$ cat config.mk
export PLATFORM = asap7
export DESIGN_NAME = wr_rd_ptr_sync_status
export DESIGN_NICKNAME = d
export VERILOG_FILES = /design/src/rtl/wr_rd_ptr_sync_status.sv
export SDC_FILE = /design/constraint.sdc
export NUM_CORES = 1
export LEC_CHECK = 0
export ABC_AREA = 1
export BUFFER_PORTS_ARGS = -buffer_cell BUFx2_ASAP7_75t_R
export CAP_MARGIN = 0
export CORE_UTILIZATION = 50
export CORNER = BC
export CTS_CLUSTER_DIAMETER = 30
export DETAILED_ROUTE_END_ITERATION = 16
export PLACE_DENSITY_LB_ADDON = 0.25
export SYNTH_ARGS = -nofsm -noshare
export SYNTH_HDL_FRONTEND = slang
export SYNTH_SLANG_ARGS = --single-unit
$ cat constraint.sdc
# times in ps, capacitances in fF
create_clock -name wr_clk -period 680 [get_ports wr_clk]
set_input_delay 136 -clock wr_clk [delete_from_list [all_inputs] [get_ports wr_clk]]
set_output_delay 136 -clock wr_clk [all_outputs]
set_load 2 [all_outputs]
$ cat src/rtl/wr_rd_ptr_sync_status.sv
// Write-domain receiver for the Gray read pointer: synchronizer, fill level, almost-full and sticky errors.
// Optional high-water mark on wr_peak is enabled by defining WR_STATUS_PEAK_EN.
module wr_rd_ptr_sync_status #(
  parameter int ADDR_WIDTH  = 6,
  parameter int SYNC_STAGES = 2,
  parameter int AF_THRESH   = 60
) (
  input  logic                  wr_clk,
  input  logic                  wr_rst_n,
  input  logic [ADDR_WIDTH:0]   rd_ptr,
  input  logic [ADDR_WIDTH:0]   wr_ptr,
  input  logic                  wr_en,
  input  logic                  full,
  input  logic                  err_clr,
  output logic [ADDR_WIDTH:0]   rd_sync_to_wr,
  output logic [ADDR_WIDTH:0]   wr_level,
  output logic                  almost_full,
  output logic                  level_valid,
  output logic                  overflow_err,
  output logic                  ptr_err,
  output logic [ADDR_WIDTH:0]   wr_peak
);

  localparam int PW = ADDR_WIDTH + 1;
  localparam logic [PW-1:0] DEPTH_V  = {1'b1, {ADDR_WIDTH{1'b0}}};
  localparam logic [PW-1:0] AF_T     = AF_THRESH[PW-1:0];
  localparam logic [2:0]    FLUSH_TC = 3'(SYNC_STAGES);

  function automatic logic [PW-1:0] gray2bin(input logic [PW-1:0] g);
    logic [PW-1:0] b;
    b[PW-1] = g[PW-1];
    for (int i = PW - 2; i >= 0; i--) b[i] = b[i+1] ^ g[i];
    return b;
  endfunction

  logic [PW-1:0] r_sync [SYNC_STAGES];
  logic [PW-1:0] r_level;
  logic          r_almost_full;
  logic [2:0]    r_flush_cnt;
  logic          r_level_valid;
  logic          r_overflow_err;
  logic          r_ptr_err;

  logic [PW-1:0] w_rd_bin;
  logic [PW-1:0] w_wr_bin;
  logic [PW-1:0] w_next_level;
  logic          w_ovf_set;
  logic          w_ptr_set;

  // Plain flop chain: rd_ptr is Gray coded so only one bit moves per change.
  always_ff @(posedge wr_clk or negedge wr_rst_n) begin
    if (!wr_rst_n) begin
      for (int i = 0; i < SYNC_STAGES; i++) r_sync[i] <= '0;
    end else begin
      r_sync[0] <= rd_ptr;
      for (int i = 1; i < SYNC_STAGES; i++) r_sync[i] <= r_sync[i-1];
    end
  end

  assign rd_sync_to_wr = r_sync[SYNC_STAGES-1];

  assign w_rd_bin     = gray2bin(rd_sync_to_wr);
  assign w_wr_bin     = gray2bin(wr_ptr);
  assign w_next_level = w_wr_bin - w_rd_bin;

  assign w_ovf_set = wr_en && full;
  assign w_ptr_set = r_level_valid && (w_next_level > DEPTH_V);

  always_ff @(posedge wr_clk or negedge wr_rst_n) begin
    if (!wr_rst_n) begin
      r_level       <= '0;
      r_almost_full <= 1'b0;
    end else begin
      r_level       <= w_next_level;
      r_almost_full <= (w_next_level >= AF_T);
    end
  end

  // Flush counter saturates at SYNC_STAGES; valid rises one edge later and then holds.
  always_ff @(posedge wr_clk or negedge wr_rst_n) begin
    if (!wr_rst_n) begin
      r_flush_cnt   <= '0;
      r_level_valid <= 1'b0;
    end else begin
      if (r_flush_cnt != FLUSH_TC) r_flush_cnt <= r_flush_cnt + 3'd1;
      if (r_flush_cnt == FLUSH_TC) r_level_valid <= 1'b1;
    end
  end

  // Sticky flags: a set in the same cycle as err_clr wins.
  always_ff @(posedge wr_clk or negedge wr_rst_n) begin
    if (!wr_rst_n) begin
      r_overflow_err <= 1'b0;
      r_ptr_err      <= 1'b0;
    end else begin
      if (w_ovf_set)    r_overflow_err <= 1'b1;
      else if (err_clr) r_overflow_err <= 1'b0;
      if (w_ptr_set)    r_ptr_err <= 1'b1;
      else if (err_clr) r_ptr_err <= 1'b0;
    end
  end

  assign wr_level     = r_level;
  assign almost_full  = r_almost_full;
  assign level_valid  = r_level_valid;
  assign overflow_err = r_overflow_err;
  assign ptr_err      = r_ptr_err;

`ifdef WR_STATUS_PEAK_EN
  logic [PW-1:0] r_peak;

  // Clear has priority over a simultaneous update.
  always_ff @(posedge wr_clk or negedge wr_rst_n) begin
    if (!wr_rst_n) begin
      r_peak <= '0;
    end else if (err_clr) begin
      r_peak <= '0;
    end else if (r_level_valid && (w_next_level > r_peak)) begin
      r_peak <= w_next_level;
    end
  end

  assign wr_peak = r_peak;
`else
  assign wr_peak = '0;
`endif

endmodule

==> results.ini, run 1 <==
[route]
vias = 1652
ant_nets = 0
m2_length_um = 131
dr.pass1.iters = 4
drt_iter0_drc = 30
drcViolationCount = 0
viasPerCell = 5.11
wl_m4_um = 27
wl_m3_um = 191
avgRoutedWirePerCell_um = 1.15
wl_um = 371

[timing]
setup_ws_ps = 288
rsz0062_at_grt = false
fin_setup_tns_ps = 0
worstMarginPinSlew_ps = 88.6
fin_crit_ps = 392
finalHoldViolCount = 0
setup_viol = 0
slew_violations = 0
fin_worst_skew_ps = 4.16
relSlewSlack_pct = 72.3
max_freq_ghz = 2.55
finalCritPeriodShare_pct = 57.6

[layout]
fin_nets = 290
diodes = 0
drive_above_1_share_pct = 25.7
fin_cells = 323
syn_to_final_growth_pct = 18.1
final_common_cell = INVx1
final_cell_mix = INVx1 (46), BUFx2 (39), DFFASRHQNx1 (28), TIEHIx1 (28), OAI21x1 (21)

[synth]
yosys_register_bits = 28
yosysSeqAreaShare_pct = 39.1
syn_avg_cell_area_um2 = 0.129
synth_ff_type = DFFASRHQNx1
netlist_instances = 210
yosysWarnings = 1
async_reset_ff_share_pct = 100
synthDistinctLibCells = 27
netlist_area_um2 = 27.2

[outcome]
status = finished clean

[global_route]
grt_busiest_layer = M3
use_m3_pct = 12.5
m4_usage_pct = 2.53
grt_pass1_vias = 1673
gr-total-overflow = 0
grt.total_usage_pct = 5.72
grt_max_degree = 29
gr-usage-m2_pct = 10.3
grt_pass1_wl_um = 652

[die]
pin_count = 44
initial_utilization_pct = 50.7
dieArea_um2 = 87.8
die_w_um = 9.37
core_area_um2 = 53.5
num_rows = 27
die_h_um = 9.37

[clock_tree]
cts_setup_buffers = 0
cts_num_sinks = 28
clkSlewWorstSetupHoldPaths_ps = 35
cts_max_level = 1
cts_tree = done
insertion_delay_ps = 39
cts_resized = 0
clock_path_buffers = 2
cts_root_buf = BUFx2
cts_made_buffers = 3
cts_hold_buf = 0

[critical_path]
worst-path-buf-inv = 3
crit_path_end = ptr_err
cp-start-kind = input port
worstSetupPathType = input port to flop
reg2regPathDepth = 18
regToRegSetupSlack_ps = 329
critPathTopFamily = simple AND/OR/NAND/NOR gates
cp_data_required_time_ps = 705
slowest_stage = XNOR2x2
r2r-end = ptr_err
path_max_fanout = 5
cp_data_arrival_time_ps = 417
max_stage_delay_ps = 31
r2r-start = rd_sync_to_wr[6]
cp_cell_sequence = BUFx2 > XNOR2x2 > NAND2x1 > AOI21x1 > OAI21x1 > AOI21x1 > OAI21x1 > NAND2x1 > NAND2x1 > INVx1 > FAx1 > AND3x1 > NOR2x1 > NOR2x1 > NOR2x2 > INVx4 > NAND2x2 > OAI21x1
startpoint = wr_ptr[6]
critPathCaptureType = flop
worst-path-stages = 18

[power_and_ir_drop]
p_leak_nw = 15.2
ir_drop_mv = 1.20
p_per_area_nw_per_um2 = 5640

[hold_path]
hp-class = flop to flop

[placed_design]
pre_cts_ws_ps = 248
gp_congestion = 0.516
dp_hpwl_um = 328
placed_cells = 319
io_buffers = 36

[flow_run]
cap_violations = 0

==> Yosys cell counts (all sizes together) (2+ instances only) <==
master     instances  share of area, %
INV               49               8.2
DFFASRHQN         28                39
NAND2             21               7.4
OAI21             21               9.0
AOI21             20               8.6
NOR2              18               6.0
BUF               14               3.8
XOR2              10               6.0
AND2               9               3.1
AO21               5               1.7
NAND3              3               1.8
NOR3               3               1.8
XNOR2              2               1.2
==> cell families after synthesis <==
| group | after synthesis | share of synthesized area [%] |
|---|---|---|
| flip-flops | 28 | 39.1 |
| other | 2 | 0.322 |
| XOR/XNOR | 12 | 7.14 |
| AND/OR/NAND/NOR | 57 | 21.0 |
| AO/OA/AOI/OAI | 47 | 19.8 |
| buffers and inverters | 63 | 11.9 |
| adder cells (fa/ha/maj) | 1 | 0.751 |
==> worst reg2reg max path: stages (launching register included) <==
cell	delay, ps
DFFASRHQNx1	60
XOR2x2	44
NAND2x1	16
AOI21x1	14
INVx1	10
AOI21x1	13
OAI21x1	13
AOI21x1	11
NOR2x1	14
NAND2x1	17
INVx1	14
FAx1	27
AND3x1	24
NOR2x1	10
NOR2x1	12
NOR2x2	14
INVx4	8
NAND2x2	6
OAI21x1	9
==> worst min-delay path by stage <==
| stage | from | end | slack [ps] | depth (start not counted) |
|---|---|---|---|---|
| after floorplan | r_sync[7] | rd_sync_to_wr[0] | 31 | 1 |
| after global placement | r_sync[7] | rd_sync_to_wr[0] | 31 | 1 |
| after detailed placement | r_sync[13] | rd_sync_to_wr[6] | 31 | 1 |
| after CTS | r_sync[8] | rd_sync_to_wr[1] | 29 | 1 |
| after global routing | r_sync[8] | rd_sync_to_wr[1] | 29 | 1 |
| final | r_sync[8] | rd_sync_to_wr[1] | 29 | 1 |
==> through the flow <==
stage	util [%]	cell area (µm²)	power, mW	hold WS, ps
2_1_floorplan	-	28.6	0.141	30.8
3_3_place_gp	59.4	31.8	0.157	30.9
3_5_place_dp	59.4	31.8	0.158	31.1
4_1_cts	59.9	32.1	0.183	28.8
5_1_grt	59.9	32.1	0.189	28.8
6_report	59.9	32.1	0.181	29.3
==> state kept, by name, summed over array words and instances, names as in the netlist <==
signal,count
r_sync,7
rd_sync_to_wr,7
wr_level,7
r_flush_cnt,3
almost_full,1
level_valid,1
overflow_err,1
ptr_err,1
==> layout make-up <==
cell class	count	area (µm²)
Clock inverter	1	0.0729
Inverter	49	2.22
Clock buffer	3	0.219
Tap cell	54	1.57
Sequential cell	28	10.6
Multi-Input combinational cell	117	13.2
Timing Repair Buffer	36	2.62
Fill cell	320	21.5
Tie cell	35	1.53
==> power breakdown <==
group          internal (mW)  switching [mW]
Clock                0.00699          0.0189
Sequential            0.0643         0.00364
Combinational         0.0355          0.0516
==> metal layers <==
metal | vias up | share of wire (%)
M2 | 859 | 35
M4 | 27 | 7.3
M7 | - | 0
M3 | 66 | 51
M5 | 0 | 5.4
M6 | 0 | 0
M1 | 700 | -
(Power assumes the default switching activity.)
==> inputs of run 2 (changes only) <==
==> constraint.sdc (replaced) <==
# times in ps, capacitances in fF
create_clock -name wr_clk -period 410 [get_ports wr_clk]
set_input_delay 82 -clock wr_clk [delete_from_list [all_inputs] [get_ports wr_clk]]
set_output_delay 82 -clock wr_clk [all_outputs]
set_load 2 [all_outputs]
==> run 2 against run 1 <==
  * Hold slack improved by 0.46 ps
  * Clock power increased by 66%
  * Design area unchanged
  * Wire length unchanged
  * Critical path depth unchanged
  * Sequential power increased by 66%
  * Non-clock buffer count unchanged
  * Clock-buffer cell count unchanged
  * First-iteration DRC count decreased by 3.3%
  * Combinational power increased by 65%
  * Worst setup slack got worse by 230 ps
  * Critical path type is now flop to flop
  * Largest cell class unchanged
  * Highest routed layer unchanged
==> results.ini, run 2 (same netlist as run 1, synthesis figures left out) <==
[clock_tree]
clock_path_buffers = 2  ; unchanged
clkSlewWorstSetupHoldPaths_ps = 35  ; about the same
insertion_delay_ps = 39  ; about the same
cts_made_buffers = 3  ; unchanged
cts_tree = done
cts_max_level = 1  ; unchanged
cts_hold_buf = 0  ; unchanged
cts_root_buf = BUFx2
cts_setup_buffers = 0  ; unchanged
cts_resized = 0  ; unchanged
cts_num_sinks = 28  ; unchanged

[die]
dieArea_um2 = 87.8  ; unchanged
core_area_um2 = 53.5  ; unchanged
initial_utilization_pct = 50.7  ; unchanged
die_w_um = 9.37  ; unchanged
num_rows = 27  ; unchanged
die_h_um = 9.37  ; unchanged
pin_count = 44  ; unchanged

[layout]
fin_cells = 323  ; unchanged
final_cell_mix = INVx1 (46), BUFx2 (39), DFFASRHQNx1 (28), TIEHIx1 (28), OAI21x1 (21)
drive_above_1_share_pct = 25.7  ; unchanged
diodes = 0  ; unchanged
fillers = 320  ; unchanged
final_common_cell = INVx1
fin_nets = 290  ; unchanged
syn_to_final_growth_pct = 18.1  ; unchanged
final_cell_area_um2 = 32.1  ; unchanged

[route]
ant_nets = 0  ; unchanged
m2_length_um = 129  ; -1.5%
vias = 1655  ; +0.18%
avgRoutedWirePerCell_um = 1.15  ; unchanged
viasPerCell = 5.12  ; +0.18%
wl_m4_um = 32  ; +19%
wl_m3_um = 190  ; -0.52%
dr.pass1.iters = 2  ; -2
drcViolationCount = 0  ; unchanged
drt_iter0_drc = 29  ; -3.3%
wl_um = 371  ; unchanged

[placed_design]
dp_hpwl_um = 328  ; -0.15%
pre_cts_ws_ps = 32.5  ; -216 ps
io_buffers = 36  ; unchanged
placed_cells = 319  ; unchanged
gp_congestion = 0.516  ; unchanged
dpl_cell_area_um2 = 31.8  ; unchanged

[power_and_ir_drop]
p_sw_mw = 0.123  ; +66%
p_leak_nw = 15.2  ; unchanged
p_per_area_nw_per_um2 = 9350  ; +66%
combPwrFrac_pct = 48.2  ; about the same
p_clk_share_pct = 14.3  ; about the same
swShare_pct = 41.0  ; about the same
seqPwrFrac_pct = 37.5  ; about the same
internal-power_mw = 0.177  ; +66%
ir_drop_mv = 2.04  ; +70%

[timing]
max_freq_ghz = 2.85
fin_crit_ps = 351
fin_worst_skew_ps = 4.18  ; +0.0234 ps
relSlewSlack_pct = 72.8  ; +0.50 points
finalHoldViolCount = 0  ; unchanged
setup_viol = 0  ; unchanged
finalCritPeriodShare_pct = 85.5
setup_ws_ps = 59.4  ; -229 ps
fin_setup_tns_ps = 0  ; unchanged
rsz0062_at_grt = false
slew_violations = 0  ; unchanged
worstMarginPinSlew_ps = 87.0  ; -1.59 ps

[global_route]
grt_pass1_vias = 1676  ; +0.18%
grt_max_degree = 29  ; unchanged
grt_pass1_wl_um = 654  ; +0.31%
grt.total_usage_pct = 5.74  ; +0.018 points
gr-total-overflow = 0  ; unchanged

[hold_path]
hp-class = flop to flop

[critical_path]
regToRegSetupSlack_ps = 59  ; -269 ps
critPathCaptureType = flop
cp-start-kind = flop
cp_data_required_time_ps = 436  ; -269 ps
cp_data_arrival_time_ps = 376  ; -40 ps
path_max_fanout = 7  ; +2
worstSetupPathType = flop to flop

[flow_run]
cap_violations = 0  ; unchanged

[outcome]
status = finished clean

==> run 2: cell type report <==
type / count / area [µm²] / area share (%)
well taps: 54 / 1.57 / 4.91
multi-input cells: 117 / 13.2 / 41.2
flip-flops and latches: 28 / 10.6 / 33.1
tie cells: 35 / 1.53 / 4.77
clock inverters: 1 / 0.0729 / 0.227
repair buffers: 36 / 2.62 / 8.18
inverters: 49 / 2.22 / 6.91
clock buffers: 3 / 0.219 / 0.682
==> run 2: path summary, 6_finish.rpt <==
| kind | start | to | cells after the start |
|---|---|---|---|
| max in group asynchronous | wr_rst_n | rd_sync_to_wr[6] | 1 |
| min in group asynchronous | wr_rst_n | overflow_err | 1 |
| max reg2reg | rd_sync_to_wr[6] | ptr_err | 18 |
| max | rd_sync_to_wr[6] | ptr_err | 18 |
| min reg2reg | r_sync[8] | rd_sync_to_wr[1] | 1 |
| min | r_sync[8] | rd_sync_to_wr[1] | 1 |
==> run 2: stage by stage <==
stage | hold WS [ps] | utilization, % | total power [mW]
after floorplan | 30.8 | - | 0.233
after global placement | 30.9 | 59.4 | 0.260
after detailed placement | 31.1 | 59.4 | 0.261
after CTS | 29.3 | 59.9 | 0.304
after global routing | 29.5 | 59.9 | 0.313
final | 29.8 | 59.9 | 0.300
==> run 2: worst max-delay path: stages, from the launching register on <==
cell and delay [ps]:
DFFASRHQNx1 60, XOR2x2 44, NAND2x1 14, AOI21x1 14
INVx1 10, AOI21x1 13, OAI21x1 13, AOI21x1 11
NOR2x1 14, NAND2x1 17, INVx1 14, FAx1 27
AND3x1 24, NOR2x1 10, NOR2x1 12, NOR2x2 14
INVx4 8, NAND2x2 6, OAI21x1 9
==> run 2: metal layers <==
metal / track usage [%] / vias to the layer above / part of all wire (%)
M1: - / 700 / -
M2: 10.9 / 861 / 35
M3: 12.3 / 67 / 51
M4: 2.49 / 27 / 8.6
M5: 2.31 / 0 / 4.9
M6: 0 / 0 / 0
M7: 0 / - / 0
==> run 2: power groups by stage <==
stage	clock [mW]	sequential [mW]	combinational, mW
after floorplan	0	0.115	0.118
after global placement	0	0.115	0.145
after detailed placement	0	0.115	0.146
after CTS	0.0450	0.113	0.146
after global routing	0.0472	0.113	0.152
final	0.0429	0.113	0.144
==> inputs of run 3 (changes only) <==
--- a/config.mk
+++ b/config.mk
@@ -5,7 +5,6 @@
 export SDC_FILE = /design/constraint.sdc
 export NUM_CORES = 1
 export LEC_CHECK = 0
-export ABC_AREA = 1
 export BUFFER_PORTS_ARGS = -buffer_cell BUFx2_ASAP7_75t_R
 export CAP_MARGIN = 0
 export CORE_UTILIZATION = 50
==> run 3 against run 2 <==
  * Combinational power rose by 26%
  * Utilization rose by 1.3 points
  * Clock power rose by 18%
  * Final cell count fell by 20%
  * Critical path depth fell by 6
  * Die area fell by 11%
  * Total power rose by 18%
  * Largest cell class is now registers
  * Highest routed layer unchanged
  * Sequential power rose by 9%
  * Largest power group unchanged
  * Clock skew fell by 0.47 ps
  * Clock-buffer cell count rose by 1
==> results.ini, run 3 <==
[layout]
syn_to_final_growth_pct = 20.3
final_common_cell = BUFx2
fin_cells = 259  ; -20%
fillers = 249  ; -22%
fin_nets = 230  ; -21%
drive_above_1_share_pct = 38.3  ; +13 points
final_cell_mix = BUFx2 (39), INVx1 (31), DFFASRHQNx1 (28), TIEHIx1 (28), XNOR2x2 (16)
diodes = 0  ; unchanged

[synth]
syn_avg_cell_area_um2 = 0.155  ; +20%
synth_top_cells_by_count = INVx1 (31), DFFASRHQNx1 (28), XNOR2x2 (16)
netlist_instances = 151  ; -28%
yosys_register_bits = 28  ; unchanged
synth_ff_type = DFFASRHQNx1
async_reset_ff_share_pct = 100  ; unchanged
yosysTopAreaCellShare_pct = 45.4  ; +6.3 points
yosysMostFrequentCell = INVx1
netlist_area_um2 = 23.4  ; -14%
synthDistinctLibCells = 32  ; +19%
yosysSeqAreaShare_pct = 45.4  ; +6.3 points
yosysWarnings = 1  ; unchanged
ys_top_cells_by_area = DFFASRHQNx1 (45%), XNOR2x2 (11%), XNOR2x1 (9.7%)
synth.largest_area_cell = DFFASRHQNx1

[timing]
fin_setup_tns_ps = 0  ; unchanged
finalHoldViolCount = 0  ; unchanged
setup_viol = 0  ; unchanged
rsz0062_at_grt = false
slew_violations = 0  ; unchanged
whs_ps = 30.3  ; +0.502 ps
fin_worst_skew_ps = 3.71  ; -0.471 ps
worstMarginPinSlew_ps = 88.3  ; +1.31 ps
finalCritPeriodShare_pct = 83.6  ; -1.9 points
fin_crit_ps = 343  ; -7.95 ps
max_freq_ghz = 2.92  ; +2.3%
setup_ws_ps = 67.3  ; +7.95 ps
relSlewSlack_pct = 72.4  ; -0.41 points

[placed_design]
gp_congestion = 0.493  ; -4.4%
pre_cts_ws_ps = 34.8  ; +2.27 ps
dp_hpwl_um = 286  ; -13%
io_buffers = 36  ; unchanged
placed_cells = 255  ; -20%

[hold_path]
hold_path_startpoint = r_sync[11]
hp-class = flop to flop
holdPathEnd = rd_sync_to_wr[4]
hold_path_depth = 1  ; unchanged

[critical_path]
r2r-start = rd_sync_to_wr[4]
cp_data_required_time_ps = 447  ; +11 ps
critPathTopFamily = XOR/XNOR gates
reg2regPathDepth = 12  ; -6
regToRegSetupSlack_ps = 67  ; +8 ps
cpMostUsedCell = XNOR2x2
path_max_fanout = 5  ; -2
cp_cell_sequence = XNOR2x1 > XNOR2x1 > XNOR2x2 > XNOR2x2 > FAx1 > INVx1 > MAJx2 > OA22x2 > XNOR2x2 > OR4x1 > AO32x1 > AO21x2
max_stage_delay_ps = 63  ; +4 ps
cp-start-kind = flop
slowest_stage = DFFASRHQNx1
critPathCaptureType = flop
worst-path-buf-inv = 1  ; -2
worstSetupPathType = flop to flop
r2r-end = ptr_err
cp_data_arrival_time_ps = 380  ; +3 ps

[clock_tree]
clkSlewWorstSetupHoldPaths_ps = 32  ; -4 ps
cts_hold_buf = 0  ; unchanged
cts_setup_buffers = 0  ; unchanged
cts_resized = 0  ; unchanged
cts_num_sinks = 28  ; unchanged
cts_max_level = 1  ; unchanged
clock_path_buffers = 2  ; unchanged
cts_made_buffers = 3  ; unchanged
cts_root_buf = BUFx2
cts_tree = done
insertion_delay_ps = 38  ; about the same

[die]
pin_count = 44  ; unchanged
core_area_um2 = 45.9  ; -14%
die_h_um = 8.84  ; -5.7%
initial_utilization_pct = 50.9  ; +0.15 points
die_w_um = 8.84  ; -5.7%
num_rows = 25  ; -7.4%
dieArea_um2 = 78.1  ; -11%

[global_route]
grt_max_degree = 29  ; unchanged
grt_pass1_wl_um = 547  ; -16%
grt_pass1_vias = 1308  ; -22%
grt.total_usage_pct = 5.47  ; -0.27 points
gr-total-overflow = 0  ; unchanged

[power_and_ir_drop]
p_sw_mw = 0.124  ; +0.53%
ir_drop_mv = 2.66  ; +30%
p_leak_nw = 14.3  ; -5.8%
internal-power_mw = 0.232  ; +31%
p_per_area_nw_per_um2 = 12600  ; +35%
swShare_pct = 34.8  ; -6.2 points
seqPwrFrac_pct = 34.5  ; -3.0 points
p_clk_share_pct = 14.2  ; about the same
combPwrFrac_pct = 51.3  ; +3.1 points

[route]
dr.pass1.iters = 3  ; +1
drt_iter0_drc = 6  ; -79%
wl_um = 324  ; -13%
ant_nets = 0  ; unchanged
vias = 1265  ; -24%
drcViolationCount = 0  ; unchanged
viasPerCell = 4.88  ; -4.7%
avgRoutedWirePerCell_um = 1.25  ; +8.9%

[outcome]
status = finished clean

[flow_run]
cap_violations = 0  ; unchanged

-- run 3: changes by cell type after synthesis, moves of 14 or more --
cell,before,now
OAI21x1,21,1
AOI21x1,20,1
NAND2x1,18,4
INVx1,46,31
XNOR2x2,2,16
-- run 3: power groups by stage --
stage | sequential [mW] | combinational, mW | clock [mW]
detailed placement | 0.126 | 0.184 | 0
global route | 0.123 | 0.191 | 0.0545
global placement | 0.125 | 0.182 | 0
finish | 0.123 | 0.182 | 0.0505
floorplan | 0.125 | 0.156 | 0
CTS | 0.123 | 0.184 | 0.0525
-- run 3: final cells by class --
| type | count | area (µm²) | share of cell area (%) |
|---|---|---|---|
| clock buffers | 4 | 0.394 | 1.40 |
| inverters | 32 | 1.44 | 5.13 |
| multi-input cells | 74 | 10.1 | 35.8 |
| flip-flops and latches | 28 | 10.6 | 37.7 |
| well taps | 50 | 1.46 | 5.18 |
| tie cells | 35 | 1.53 | 5.44 |
| repair buffers | 36 | 2.62 | 9.33 |
-- run 3: per-layer routing --
| metal | global-route usage [%] | vias up | wire length (µm) |
|---|---|---|---|
| M1 | - | 499 | - |
| M2 | 9.44 | 665 | 95 |
| M3 | 11.9 | 77 | 172 |
| M4 | 2.82 | 24 | 37 |
| M5 | 2.51 | 0 | 18 |
| M6 | 0 | 0 | 0 |
| M7 | 0 | - | 0 |
-- run 3: worst max path at each step --
stage | from | end | slack [ps] | depth (start not counted)
after floorplan | wr_ptr[5] | ptr_err | 63 | 13
after global placement | wr_ptr[6] | ptr_err | 40 | 14
after detailed placement | wr_ptr[6] | ptr_err | 35 | 14
after CTS | rd_sync_to_wr[4] | ptr_err | 66 | 12
after global routing | rd_sync_to_wr[4] | ptr_err | 59 | 12
final | rd_sync_to_wr[4] | ptr_err | 67 | 12
-- run 3: kinds of logic (layout without fill, tap and decap cells) --
kind of cell	after synthesis	count (layout)	share of synthesized area (%)
xor gates and xnor gates	34	34	24.1
DFF	28	28	45.4
and+or+nand+nor	20	20	8.17
other	2	35	0.374
adders and majority gates	3	3	2.00
buffers and inverters	47	72	11.2
AOI/OAI and AO/OA	17	17	8.73
-- run 3: per-stage QoR --
step | area [µm²] | utilization, % | power [mW]
5_1_grt | 28.1 | 61.2 | 0.369
3_5_place_dp | 27.7 | 60.4 | 0.310
3_3_place_gp | 27.7 | 60.4 | 0.308
4_1_cts | 28.1 | 61.2 | 0.359
2_1_floorplan | 24.8 | - | 0.281
6_report | 28.1 | 61.2 | 0.356
